===== config.mk =====
export PLATFORM = asap7
export DESIGN_NAME = csr_file_flat
export DESIGN_NICKNAME = d
export VERILOG_FILES = /design/src/rtl/csr_file_if.sv /design/src/rtl/csr_file.sv /design/src/flat_wrapper.sv
export SDC_FILE = /design/constraint.sdc
export NUM_CORES = 1
export LEC_CHECK = 0
export ABC_AREA = 1
export BUFFER_PORTS_ARGS = -buffer_cell BUFx2_ASAP7_75t_R
export CORE_AREA = 1 1 17.5 17.7
export CORNER = TC
export DETAILED_ROUTE_END_ITERATION = 8
export DIE_AREA = 0 0 18.5 18.7
export PLACE_DENSITY = 0.75
export SETUP_SLACK_MARGIN = 10.0
export SLEW_MARGIN = 10
export SYNTH_ARGS = -nofsm -noshare
export SYNTH_HDL_FRONTEND = slang
export SYNTH_SLANG_ARGS = --single-unit

===== constraint.sdc =====
# times in ps, capacitances in fF
create_clock -name clk -period 330 [get_ports clk]
set_input_delay 16.5 -clock clk [delete_from_list [all_inputs] [get_ports clk]]
set_output_delay 16.5 -clock clk [all_outputs]
set_load 2 [all_outputs]

===== src/rtl/csr_file_if.sv =====
// CSR file port bundle: read port, commit port, retire/trap strobes, fetch targets.
// Latency: n/a (wires only).
// Backpressure: none; every signal is a single-cycle strobe or level.
// master: execute/trap side, drives addresses, write data and strobes.
// slave : csr_file, returns read data, illegal flags and fetch targets.
interface csr_file_if;
  logic [11:0] rd_addr;
  logic [31:0] rd_data;
  logic        rd_illegal;
  logic        wr_en;
  logic [11:0] wr_addr;
  logic [31:0] wr_data;
  logic        wr_illegal;
  logic        instret_inc;
  logic        trap_valid;
  logic [31:0] trap_pc;
  logic [31:0] trap_cause;
  logic [31:0] mtvec_out;
  logic [31:0] mepc_out;

  modport master (
    output rd_addr, wr_en, wr_addr, wr_data, instret_inc,
    output trap_valid, trap_pc, trap_cause,
    input  rd_data, rd_illegal, wr_illegal, mtvec_out, mepc_out
  );

  modport slave (
    input  rd_addr, wr_en, wr_addr, wr_data, instret_inc,
    input  trap_valid, trap_pc, trap_cause,
    output rd_data, rd_illegal, wr_illegal, mtvec_out, mepc_out
  );
endinterface


===== src/rtl/csr_file.sv =====
// Machine-mode CSR file: mtvec/mscratch/mepc/mcause, 64-bit mcycle/minstret, trap capture.
// Latency: reads and illegal flags are combinational; writes/traps/increments visible next cycle.
// Backpressure: none; a commit or trap is always accepted in the cycle it is presented.
// Ports: clk, rst_n (async active-low), bus (csr_file_if.slave).
// Parameter MTVEC_RESET: reset value of mtvec, bits [1:0] forced to zero.
// Macro SAIL_CSR_COUNTERS_EN: builds the cycle/instret counters; when undefined the
// counter addresses stay mapped, read as zero and silently drop writes.
module csr_file #(
  parameter logic [31:0] MTVEC_RESET = 32'h0000_0000
) (
  input  logic       clk,
  input  logic       rst_n,
  csr_file_if.slave  bus
);

  logic [31:0] mtvec_q, mscratch_q, mepc_q, mcause_q;
  logic [31:0] cyc_lo, cyc_hi, ins_lo, ins_hi;
  logic        wr_ok;
  logic        unused_bits;

  // Only the M-mode RW set is writable; the 0xCxx user aliases are read-only.
  always_comb begin
    bus.wr_illegal = 1'b0;
    if (bus.wr_en) begin
      case (bus.wr_addr)
        12'h305, 12'h340, 12'h341, 12'h342,
        12'hB00, 12'hB80, 12'hB02, 12'hB82: bus.wr_illegal = 1'b0;
        default:                             bus.wr_illegal = 1'b1;
      endcase
    end
  end

  assign wr_ok = bus.wr_en & ~bus.wr_illegal;

  always_comb begin
    bus.rd_data    = 32'h0;
    bus.rd_illegal = 1'b0;
    case (bus.rd_addr)
      12'h305:          bus.rd_data = mtvec_q;
      12'h340:          bus.rd_data = mscratch_q;
      12'h341:          bus.rd_data = mepc_q;
      12'h342:          bus.rd_data = mcause_q;
      12'hB00, 12'hC00: bus.rd_data = cyc_lo;
      12'hB80, 12'hC80: bus.rd_data = cyc_hi;
      12'hB02, 12'hC02: bus.rd_data = ins_lo;
      12'hB82, 12'hC82: bus.rd_data = ins_hi;
      default:          bus.rd_illegal = 1'b1;
    endcase
  end

  always_ff @(posedge clk or negedge rst_n) begin
    if (!rst_n) begin
      mtvec_q    <= {MTVEC_RESET[31:2], 2'b00};
      mscratch_q <= 32'h0;
      mepc_q     <= 32'h0;
      mcause_q   <= 32'h0;
    end else begin
      if (wr_ok && bus.wr_addr == 12'h305) mtvec_q    <= {bus.wr_data[31:2], 2'b00};
      if (wr_ok && bus.wr_addr == 12'h340) mscratch_q <= bus.wr_data;
      // Trap capture overrides a same-cycle software write to mepc/mcause.
      if (bus.trap_valid) begin
        mepc_q   <= {bus.trap_pc[31:2], 2'b00};
        mcause_q <= bus.trap_cause;
      end else begin
        if (wr_ok && bus.wr_addr == 12'h341) mepc_q   <= {bus.wr_data[31:2], 2'b00};
        if (wr_ok && bus.wr_addr == 12'h342) mcause_q <= bus.wr_data;
      end
    end
  end

  assign bus.mtvec_out = mtvec_q;
  assign bus.mepc_out  = mepc_q;

`ifdef SAIL_CSR_COUNTERS_EN
  logic [63:0] mcycle_q, minstret_q;

  // A write to either half freezes the whole counter for that cycle: the written
  // half takes the new value, the other half neither increments nor takes a carry.
  always_ff @(posedge clk or negedge rst_n) begin
    if (!rst_n) begin
      mcycle_q   <= 64'h0;
      minstret_q <= 64'h0;
    end else begin
      if (wr_ok && bus.wr_addr == 12'hB00)      mcycle_q[31:0]  <= bus.wr_data;
      else if (wr_ok && bus.wr_addr == 12'hB80) mcycle_q[63:32] <= bus.wr_data;
      else                                      mcycle_q        <= mcycle_q + 64'd1;

      if (wr_ok && bus.wr_addr == 12'hB02)      minstret_q[31:0]  <= bus.wr_data;
      else if (wr_ok && bus.wr_addr == 12'hB82) minstret_q[63:32] <= bus.wr_data;
      else if (bus.instret_inc)                 minstret_q        <= minstret_q + 64'd1;
    end
  end

  assign cyc_lo = mcycle_q[31:0];
  assign cyc_hi = mcycle_q[63:32];
  assign ins_lo = minstret_q[31:0];
  assign ins_hi = minstret_q[63:32];
  assign unused_bits = ^bus.trap_pc[1:0];
`else
  assign cyc_lo = 32'h0;
  assign cyc_hi = 32'h0;
  assign ins_lo = 32'h0;
  assign ins_hi = 32'h0;
  assign unused_bits = ^{bus.trap_pc[1:0], bus.instret_inc};
`endif

endmodule

===== src/flat_wrapper.sv =====
// flat-port wrapper written by rule: the top's interface ports become plain ports
module csr_file_flat 
#(
  parameter logic [31:0] MTVEC_RESET = 32'h0000_0000
)
  (clk, rst_n, bus_rd_addr, bus_wr_en, bus_wr_addr, bus_wr_data, bus_instret_inc, bus_trap_valid, bus_trap_pc, bus_trap_cause, bus_rd_data, bus_rd_illegal, bus_wr_illegal, bus_mtvec_out, bus_mepc_out);
  csr_file_if bus_i ();
  input  logic clk;
  input  logic rst_n;
  input wire logic [$bits(bus_i.rd_addr)-1:0] bus_rd_addr;
  input wire logic [$bits(bus_i.wr_en)-1:0] bus_wr_en;
  input wire logic [$bits(bus_i.wr_addr)-1:0] bus_wr_addr;
  input wire logic [$bits(bus_i.wr_data)-1:0] bus_wr_data;
  input wire logic [$bits(bus_i.instret_inc)-1:0] bus_instret_inc;
  input wire logic [$bits(bus_i.trap_valid)-1:0] bus_trap_valid;
  input wire logic [$bits(bus_i.trap_pc)-1:0] bus_trap_pc;
  input wire logic [$bits(bus_i.trap_cause)-1:0] bus_trap_cause;
  output wire logic [$bits(bus_i.rd_data)-1:0] bus_rd_data;
  output wire logic [$bits(bus_i.rd_illegal)-1:0] bus_rd_illegal;
  output wire logic [$bits(bus_i.wr_illegal)-1:0] bus_wr_illegal;
  output wire logic [$bits(bus_i.mtvec_out)-1:0] bus_mtvec_out;
  output wire logic [$bits(bus_i.mepc_out)-1:0] bus_mepc_out;
  assign bus_i.rd_addr = bus_rd_addr;
  assign bus_i.wr_en = bus_wr_en;
  assign bus_i.wr_addr = bus_wr_addr;
  assign bus_i.wr_data = bus_wr_data;
  assign bus_i.instret_inc = bus_instret_inc;
  assign bus_i.trap_valid = bus_trap_valid;
  assign bus_i.trap_pc = bus_trap_pc;
  assign bus_i.trap_cause = bus_trap_cause;
  assign bus_rd_data = bus_i.rd_data;
  assign bus_rd_illegal = bus_i.rd_illegal;
  assign bus_wr_illegal = bus_i.wr_illegal;
  assign bus_mtvec_out = bus_i.mtvec_out;
  assign bus_mepc_out = bus_i.mepc_out;
  csr_file #(.MTVEC_RESET(MTVEC_RESET)) u_core (.clk(clk), .rst_n(rst_n), .bus(bus_i));
endmodule

Word level (Yosys, flattened, before mapping)
Index checks and enable logic that the tools add are counted.

Flip-flop bits (word level): 126. Bits of input ports: 125. Word-level logic and storage cells: 42.

Multiplexer cells: 8. Bitwise logic cells: 2. Equal/unequal tests: 20. Reduce and logical (&&, ||, !) cells: 8.

Operators by type and width (count): equality test 12 bit, second input constant (12); two-way mux 32 bit (4); one-hot mux 32 bit (4 select lines) (1); equality test 12 x 10 -> 1 bit, second input constant (8); OR reduction 12 bit (1); OR reduction 8 bit (1); logical AND 1 bit (4); nonzero test 2 bit (2); two-way mux 1 bit (3); AND 1 bit (1); inverter 1 bit (1).

Logic depth before layout (Yosys ltp)
Gate-level depths: netlist (run 1).

Word-level depth: 9. Mapped depth: 9.

Least setup slack after synthesis (run 1)
No wires, ideal clock.

Kind: input to output. From: input port bus_rd_addr[8]. To: output port bus_rd_data[10]. Setup slack: 130.8 ps. Path buffers: 2. Arrival time: 182.7 ps. Cell stages on the path: 8. Required time: 313.5 ps. Path through: NAND2x1 > NOR3x1 > NAND2x1 > BUFx6f > BUFx4f > NOR3x1 > NOR2x1 > NAND2x1.

Cells in the longest elaborated chain, start to end: 2.

Ends and longest elaborated chain: from (decl) (line flat_wrapper.sv:10) `input wire logic [$bits(bus_i.rd_addr)-1:0] bus_rd_addr;`; equality test 12 x 10 -> 1 bit (line csr_file.sv:38) `case (bus.rd_addr)`; one-hot mux 32 bit (4 select lines) * (line csr_file.sv:38); to (decl) (line flat_wrapper.sv:18) `output wire logic [$bits(bus_i.rd_data)-1:0] bus_rd_data;`.

Every way passes the cells marked *; elsewhere a longest branch is shown, timed or not.

Worst setup path in the final report (run 1)
From: input port bus_rd_addr[8]. To: output port bus_rd_data[16].

The elaborated chain is that of the path after synthesis.

==> results.toml, run 1 <==
[place]
dp_hpwl_um = 2230
port_buffers = 215
place_area_um2 = 156
place_congestion = 0.541

[cts]
cts_htree_levels = 4
clk_pin_slew_ps = 15
cts_tree = "built"
cts_setup_buffers = 0
cts_root_buf = "BUFx4"
ctsHoldBuffers = 255
cts_made_buffers = 17
cts.path.max_buffers = 2
insertion_delay_ps = 84
clkSinkCount = 124

[logic_synthesis]
ys_ff_latch = 124
synth_common_cells = "NAND2x1, INVx1, NOR2x1, DFFASRHQNx1, NOR3x1"
yosysMostFrequentCell = "NAND2x1"
ys.flop_type = "DFFASRHQNx1"
yosysTopAreaCell = "DFFASRHQNx1"
avgSynthCellArea_um2 = 0.127
yosysWarnings = 1
netlist_area_um2 = 134
netlist.area_leader.share_pct = 35.0
ys_seq_area_share_pct = 35.0
synthTopCellsByArea = "DFFASRHQNx1, NAND2x1, NOR3x1"
ys_types = 25
synthCells = 1061
synth_async_sr_flop_share_pct = 100

[global_routing]
grt_max_degree = 64
grt_pass1_vias = 10900
grt_first_pass_wirelength_um = 5390
globalRouteOverflowTotal = 0
grt_usage_pct = 12.2

[detailed_routing]
avgRoutedWirePerCell_um = 1.94
via_count = 11300
ant_nets = 0
wl_m3_um = 1740
detail_route.first_pass.iterations = 3
drt_iter0_drc = 204
wl_m2_um = 1140
post-route-drc-count = 0
wl_m4_um = 412
viasPerCell = 6.39
wl_um = 3430

[sta]
rsz0062_at_grt = "no"
finalCritPeriodShare_pct = 90.3
skew_ps = 0
fmax_mhz = 3350
slew_headroom_pct = 39.5
period_minus_slack_ps = 298
hold_viol = 0
setup_viol = 0
worst_hold_slack_ps = 2.57
setup_tns_ps = 0
tightest_slew_ps = 194
slew_violations = 0

[worst_setup_path]
end_kind = "output pin"
crit_fanout = 48
crit_required_ps = 314
cp.arrival_ps = 282
crit_path_start_kind = "input pin"
critPathKind = "input pin to output pin"

[floorplan]
io_pins = 223
die_x_um = 18.5
start_util_pct = 49.6
coreArea_um2 = 271
die_area_um2 = 346
rows = 61
die_height_um = 18.7

[layout]
num-fill-cells = 1328
fin_nets = 1757
fin_area_um2 = 180
diodes = 0
area_growth_pct = 34.0
drive_above_1_share_pct = 33.1
final_util_pct = 66.4

[power_and_ir_drop]
p_per_area_nw_per_um2 = 6400
finalPower_w = 0.00115
max-vdd-ir-drop_v = 0.00365
leakage_nw = 139

[job]
max-cap-violations = 0

[status]
status = "complete, no violations"

[worst_hold_path]
min_path_type = "input pin to asynchronous set/reset pin"
[logic make-up after synthesis]
kind of cell | synth area share, %
flip-flops | 35.0
other | 0.0651
AND/OR/NAND/NOR | 43.2
buffers and inverters | 9.70
AO/OA/AOI/OAI | 12.1
[layout make-up]
class / instances / area, um2 / share of cell area (%)
Timing Repair Buffer: 501 / 38.2 / 21.2
Tie cell: 128 / 5.60 / 3.11
Tap cell: 122 / 3.56 / 1.97
Clock inverter: 13 / 1.33 / 0.736
Sequential cell: 124 / 47.0 / 26.1
Inverter: 146 / 6.42 / 3.56
Clock buffer: 19 / 3.78 / 2.09
Multi-Input combinational cell: 714 / 74.3 / 41.2
[layer usage]
metal / share of wire (%) / GRT usage, %
M2: 33 / 26.5
M3: 51 / 25.9
M4: 12 / 3.48
M5: 4.0 / 3.50
M6: 0 / 0
M7: 0 / 0
[cell usage in the layout (no fill, tap or decap), drive strengths merged]
master     netlist  final
NAND2          237    237
OAI21           64     64
DFFASRHQN      124    124
OR4              2      2
INV            146    159
TIEHI            1    124
TIELO            1      4
BUF             75    520
AND2             5      5
AO21            94     94
OR2              2      2
NAND3           34     34
NOR3            97     97
OR3             33     33
AOI21            3      3
AO22             2      2
NOR2           137    137
AND3             4      4
[metrics by stage]
step	worst slack, ps	cells
after floorplan	131	1187
after global placement	61.9	1477
after detailed placement	57.8	1477
after CTS	61.0	1764
after global routing	32.0	1767
final	31.9	1767
[registers in the layout, summed over array words and instances (netlist names)]
signal                cells
u_core.mcause_q          32
u_core.mscratch_q        32
u_core.bus.mepc_out      30
u_core.bus.mtvec_out     30
[where the power goes]
part           internal (W)  total [W]  switching [W]
Clock              0.000260   0.000476       0.000216
Sequential         0.000394   0.000415      0.0000218
Combinational      0.000113   0.000262       0.000148
Total              0.000767    0.00115       0.000386
[critical path: stages]
cell and delay (ps):
BUFx2 17, NAND2x1 20, NOR3x1 22, NAND2x1 33, BUFx24 41, NOR3x1 34, NOR2x1 18, NAND2x1 11
BUFx2 22
[path summary, 6_finish.rpt]
path | start | endpoint | slack [ps] | cells past startpoint
hold reg to reg | u_core.bus.mtvec_out[15]$_DFFE_PN0P_ | u_core.bus.mtvec_out[15]$_DFFE_PN0P_ | 62 | 1
setup / recovery | bus_rd_addr[8] | bus_rd_data[16] | 32 | 9
hold / removal | rst_n | u_core.mcause_q[3]$_DFFE_PN0P_ | 3 | 6
setup reg to reg | u_core.bus.mepc_out[27]$_DFFE_PN0P_ | u_core.bus.mepc_out[27]$_DFFE_PN0P_ | 197 | 3
min in group clk | bus_trap_valid | u_core.mcause_q[8]$_DFFE_PN0P_ | 4 | 5
max in group asynchronous | rst_n | u_core.mcause_q[16]$_DFFE_PN0P_ | 243 | 7
Power figures use the tool's default switching activity.
==> run 2: changes to the inputs <==
Settings changed: CELL_PAD_IN_SITES_DETAIL_PLACEMENT set to 1, CELL_PAD_IN_SITES_GLOBAL_PLACEMENT set to 1, CORE_AREA 1 1 17.5 17.7 to 1 1 18.1 18.3, DIE_AREA 0 0 18.5 18.7 to 0 0 19.1 19.3, PLACE_DENSITY 0.75 to unset, PLACE_DENSITY_LB_ADDON set to 0.1.
==> run 2 against run 1 <==
  * Critical path type unchanged
  * Final cell count grew 0.28%
  * Cell area hardly changed
  * Routed wire length is 16% higher
  * Critical endpoint is now bus_rd_data[20]
  * Die area up 6.6%
  * Combinational power hardly changed
==> results.toml, run 2 (same netlist as run 1, synthesis figures left out) <==
[power_and_ir_drop]
leakage_nw = 139
max-vdd-ir-drop_v = 0.00350
power.share.switching_pct = 32.7
finalPower_w = 0.00116
p_comb_share_pct = 22.6
intPower_w = 0.000784
p_per_area_nw_per_um2 = 6460
pwr-share-clk_pct = 41.7
p_seq_share_pct = 35.7
p_switching_w = 0.000381

[detailed_routing]
avgRoutedWirePerCell_um = 2.24
via_count = 11500
drt_iter0_drc = 122
detail_route.first_pass.iterations = 4
wl_um = 3970
post-route-drc-count = 0
ant_nets = 0
viasPerCell = 6.50

[layout]
fin_nets = 1758
area_growth_pct = 34.0
top_regs = "u_core.mcause_q x32, u_core.mscratch_q x32"
drive_above_1_share_pct = 33.2
seqCellArea_um2 = 47.0
multi_input_area_um2 = 74.3
layout_commonest_cell = "BUFx2"
finalNonFillerCells = 1772
num-fill-cells = 2409
final_cell_mix = "BUFx2, NAND2x1, INVx1"
diodes = 0
final_util_pct = 62.1

[worst_setup_path]
crit_path_start_kind = "input pin"
cp_common_cell = "NAND2x1"
max_stage_delay_ps = 34
critPathSlowestCell = "BUFx10"
critPathKind = "input pin to output pin"
crit_required_ps = 314
path_cells = "BUFx2 -> NAND2x1 -> NOR3x1 -> NAND2x1 -> BUFx6f -> BUFx10 -> NOR3x1 -> NOR2x1 -> NAND2x1 -> BUFx2"
cp.arrival_ps = 267
critical_path.top_delay_family = "simple AND/OR/NAND/NOR gates"
critPathBufInv = 4
crit_fanout = 25
end_kind = "output pin"

[cts]
cts_tree = "built"
cts_resized = 0
clkSinkCount = 124
cts_root_buf = "BUFx4"
insertion_delay_ps = 84
cts_htree_levels = 4
cts_setup_buffers = 0
ctsHoldBuffers = 251
clk_pin_slew_ps = 15
cts.path.max_buffers = 2
cts_made_buffers = 17

[global_routing]
grt_usage_pct = 13.2
grt_first_pass_wirelength_um = 6070
globalRouteOverflowTotal = 0
grt_pass1_vias = 11400
grt_max_degree = 55

[floorplan]
die_area_um2 = 369
coreArea_um2 = 290
io_pins = 223
rows = 63
die_height_um = 19.3
start_util_pct = 46.3
die_x_um = 19.1

[worst_hold_path]
min_path_type = "input pin to register"

[sta]
finalCritPeriodShare_pct = 86.1
tightest_slew_ps = 171
rsz0062_at_grt = "no"
hold_viol = 0
skew_ps = 0
setup_tns_ps = 0
slew_headroom_pct = 46.7
fmax_mhz = 3520
period_minus_slack_ps = 284
setup_viol = 0
slew_violations = 0

[status]
status = "complete, no violations"

[place]
port_buffers = 215
place_congestion = 0.551
place_inst = 1486
dp_hpwl_um = 2450

[job]
max-cap-violations = 0
[run 2: changes by cell type in the layout (fill, tap and decap cells not counted), sizes merged]
cell  delta
BUF      +3
INV      -2
[run 2: layout make-up]
type / instances / area share [%]
Clock buffer: 21 / 2.32
Clock inverter: 11 / 0.542
Inverter: 146 / 3.56
Multi-Input combinational cell: 714 / 41.2
Sequential cell: 124 / 26.1
Tap cell: 126 / 2.04
Tie cell: 128 / 3.11
Timing Repair Buffer: 502 / 21.1
[run 2: final timing paths]
kind                                                       from                              endpoint  slack (ps)  cells after the start
setup / recovery                                 bus_rd_addr[8]                       bus_rd_data[20]          46                     10
hold / removal                                   bus_trap_pc[9]    u_core.bus.mepc_out[9]$_DFFE_PN0P_           3                      6
setup reg to reg            u_core.bus.mepc_out[30]$_DFFE_PN0P_   u_core.bus.mepc_out[30]$_DFFE_PN0P_         194                      3
hold reg to reg            u_core.bus.mtvec_out[27]$_DFFE_PN0P_  u_core.bus.mtvec_out[27]$_DFFE_PN0P_          61                      1
max in group asynchronous                                 rst_n  u_core.bus.mtvec_out[15]$_DFFE_PN0P_         270                      5
min in group asynchronous                                 rst_n       u_core.mcause_q[13]$_DFFE_PN0P_           5                      5
[run 2: tightest hold or removal path: stages]
cell     delay [ps]
BUFx2            15
BUFx2            17
BUFx2            17
AO21x1           20
OAI21x1           8
NAND2x1           8
[run 2: per-layer routing]
layer	vias up	track usage, %	wire (um)
M4	134	2.96	350
M7	-	0	0
M6	0	0	0
M3	701	30.0	2130
M5	0	2.71	120
M2	6355	27.9	1380
M1	4323	-	-
[run 2: through the flow]
| step | area [um2] | worst slack [ps] | hold slack, ps |
|---|---|---|---|
| finish | 180 | 46.0 | 3.09 |
| detailed placement | 157 | 54.2 | 30.6 |
| floorplan | 140 | 131 | -4.66 |
| CTS | 180 | 53.8 | 0.320 |
| global route | 180 | 40.1 | 0.0955 |
| global placement | 157 | 55.2 | 32.2 |
[run 2: power groups by stage]
stage	registers (W)	logic (W)	clock network, W
after floorplan	0.000421	0.000146	0
after global placement	0.000423	0.000212	0
after detailed placement	0.000424	0.000214	0
after CTS	0.000415	0.000259	0.000487
after global routing	0.000416	0.000277	0.000502
final	0.000415	0.000264	0.000486
==> run 3: changes to the inputs <==
Settings changed: ABC_AREA 1 to 0, CORE_AREA 1 1 18.1 18.3 to 1 1 16.2 16.4, DIE_AREA 0 0 19.1 19.3 to 0 0 17.2 17.4, PLACE_DENSITY set to 0.86, PLACE_DENSITY_LB_ADDON 0.1 to unset.
==> run 3 against run 2 <==
  * Critical path depth fell by 1
  * Clock power fell by 3%
  * Register-to-register slack got worse by 26 ps
  * Sequential cell count did not move
  * Sequential share of layout area rose by 5.5 points
  * Final cell count fell by 17%
  * Highest routed layer unchanged
  * Hold slack improved by 1.1 ps
  * First-iteration DRC count rose by 120%
  * Global-route usage rose by 1.9 points
  * Area after synthesis fell by 24%
  * Routed wire length fell by 4.6%
==> results.toml, run 3 <==
[cts]
cts_root_buf = "BUFx4"
clkSinkCount = 124
clk_pin_slew_ps = 17
insertion_delay_ps = 84
cts.path.max_buffers = 2
cts_htree_levels = 4
cts_tree = "built"
cts_made_buffers = 17

[worst_setup_path]
max_stage_delay_ps = 58
cp.arrival_ps = 288
crit_required_ps = 314
crit_fanout = 19
end_kind = "output pin"
crit_path_start_kind = "input pin"
path_cells = "BUFx2 -> INVx1 -> OR5x1 -> OR5x1 -> BUFx10 -> NOR2x2 -> BUFx6f -> AO221x1 -> BUFx2"
r2r-end = "u_core.bus.mtvec_out[12]$_DFFE_PN0P_"
r2r_setup_slack_ps = 168
rr_worst_depth = 3
rr_startpoint = "u_core.bus.mtvec_out[12]$_DFFE_PN0P_"
critPathSlowestCell = "OR5x1"
critPathKind = "input pin to output pin"

[floorplan]
die_area_um2 = 299
die_height_um = 17.4
rows = 56
io_pins = 223
coreArea_um2 = 229
start_util_pct = 44.7
die_x_um = 17.2

[worst_hold_path]
whs_path_depth = 5
min_path_type = "input pin to register"
hold_path_end = "u_core.mcause_q[26]$_DFFE_PN0P_"
min_from = "bus_trap_cause[26]"

[power_and_ir_drop]
finalPower_w = 0.00112
p_per_area_nw_per_um2 = 7540
max-vdd-ir-drop_v = 0.00310
leakage_nw = 127

[global_routing]
grt.busiest_layer = "M3"
grt_usage_pct = 15.1
grtUsagem4_pct = 4.38
grt_max_degree = 61
use_m2_pct = 30.0
globalRouteOverflowTotal = 0
grt_pass1_vias = 10000
grt_first_pass_wirelength_um = 5660
grt_use_m3_pct = 34.9

[detailed_routing]
drt_iter0_drc = 274
ant_nets = 0
via_count = 10200
post-route-drc-count = 0
wl_um = 3790
viasPerCell = 6.97
avgRoutedWirePerCell_um = 2.58
detail_route.first_pass.iterations = 4

[sta]
worst_slack_ps = 25.2
slew_headroom_pct = 57.5
skew_ps = 0
tightest_slew_ps = 136
rsz0062_at_grt = "no"
slew_violations = 0
fmax_mhz = 3280
hold_viol = 0
period_minus_slack_ps = 305
setup_viol = 0
finalCritPeriodShare_pct = 92.4
setup_tns_ps = 0

[logic_synthesis]
avgSynthCellArea_um2 = 0.134
ys.flop_type = "DFFASRHQNx1"
synthTopCellsByArea = "DFFASRHQNx1, AO21x1, OA21x2"
synth_common_cells = "AO21x1, DFFASRHQNx1, INVx1, OA21x2, NOR2x1"
yosysTopAreaCell = "DFFASRHQNx1"
ys_ff_latch = 124
synth_async_sr_flop_share_pct = 100
synthCells = 765
netlist.area_leader.share_pct = 45.9
netlist_area_um2 = 102
ys_seq_area_share_pct = 45.9
yosysWarnings = 1
ys_types = 24
yosysMostFrequentCell = "AO21x1"

[job]
max-cap-violations = 0

[place]
dp_hpwl_um = 2060
place_congestion = 0.557
port_buffers = 215
dp_slack_ps = 10.5

[layout]
diodes = 0
fin_nets = 1469
layout_commonest_cell = "BUFx2"
top_regs = "u_core.mcause_q x32, u_core.mscratch_q x32"
drive_above_1_share_pct = 49.6
area_growth_pct = 45.1
final_cell_mix = "BUFx2, AO21x1, DFFASRHQNx1, TIEHIx1, INVx1"

[status]
status = "complete, no violations"
run 3: cell types whose count changed in the layout (fill, tap and decap cells not counted), sizes merged, moves of 15 or more:
cell,previous run,this run
NOR3,97,0
INV,157,117
AO21,94,130
NOR2,137,67
OAI21,64,15
OR3,33,8
OAI22,0,15
NAND3,34,0
OR2,2,18
OA33,0,15
AND2,5,34
NAND2,237,64
OA21,0,80
AO221,0,15
run 3: kinds of logic after synthesis:
family	Yosys count	synth area share, %
simple gates	204	17.8
buf+inv	163	8.78
flops	124	45.9
other cells	2	0.0854
compound gates	272	27.5
run 3: worst max path at each step:
stage	endpoint	startpoint	slack, ps	cells after the start
CTS	bus_rd_data[18]	bus_rd_addr[9]	23	9
floorplan	bus_rd_data[12]	bus_rd_addr[9]	83	7
finish	bus_rd_data[27]	bus_rd_addr[8]	25	9
global route	bus_rd_data[27]	bus_rd_addr[8]	17	9
global placement	bus_rd_data[30]	bus_rd_addr[9]	13	8
detailed placement	bus_rd_data[18]	bus_rd_addr[9]	11	8
run 3: worst max-delay path: cells and delay by family:
family | cells | cell delay [ps]
buffers and inverters | 5 | 110
AO/OA/AOI/OAI | 1 | 30
AND/OR/NAND/NOR | 3 | 125
run 3: per-layer routing:
layer	part of all wire, %	wire (um)
M4	12	439
M2	30	1140
M5	3.7	139
M7	0	0
M3	55	2070
M6	0	0
run 3: area by class of cell:
cell class / instances / area, um2
Inverter: 106 / 4.64
Tap cell: 112 / 3.27
Timing Repair Buffer: 491 / 36.7
Fill cell: 1905 / 80.8
Sequential cell: 124 / 47.0
Tie cell: 128 / 5.60
Multi-Input combinational cell: 476 / 46.4
Clock buffer: 20 / 3.95
Clock inverter: 11 / 1.04
run 3: metrics by stage:
stage	hold slack (ps)	instance area, um2	instances	utilization (%)
CTS	-28.0	148	1459	64.5
floorplan	-4.66	108	891	-
global route	0.0484	149	1468	64.8
finish	4.15	149	1468	64.8
global placement	29.1	125	1182	54.4
detailed placement	29.2	125	1182	54.4
run 3: report_power, final:
part | switching (W) | internal, W | total [W]
combinational | 0.000114 | 0.000118 | 0.000231
clock | 0.000206 | 0.000264 | 0.000470
sequential | 0.0000256 | 0.000393 | 0.000419
total | 0.000345 | 0.000775 | 0.00112
run 3: what timing repair did:
item	4_1_cts	5_1_grt
setup buffers	2	1
pin swaps	0	1
gates resized for setup	0	1
hold endpoints to repair	179	4
hold buffers	244	8
endpoints found under the setup margin	2	1
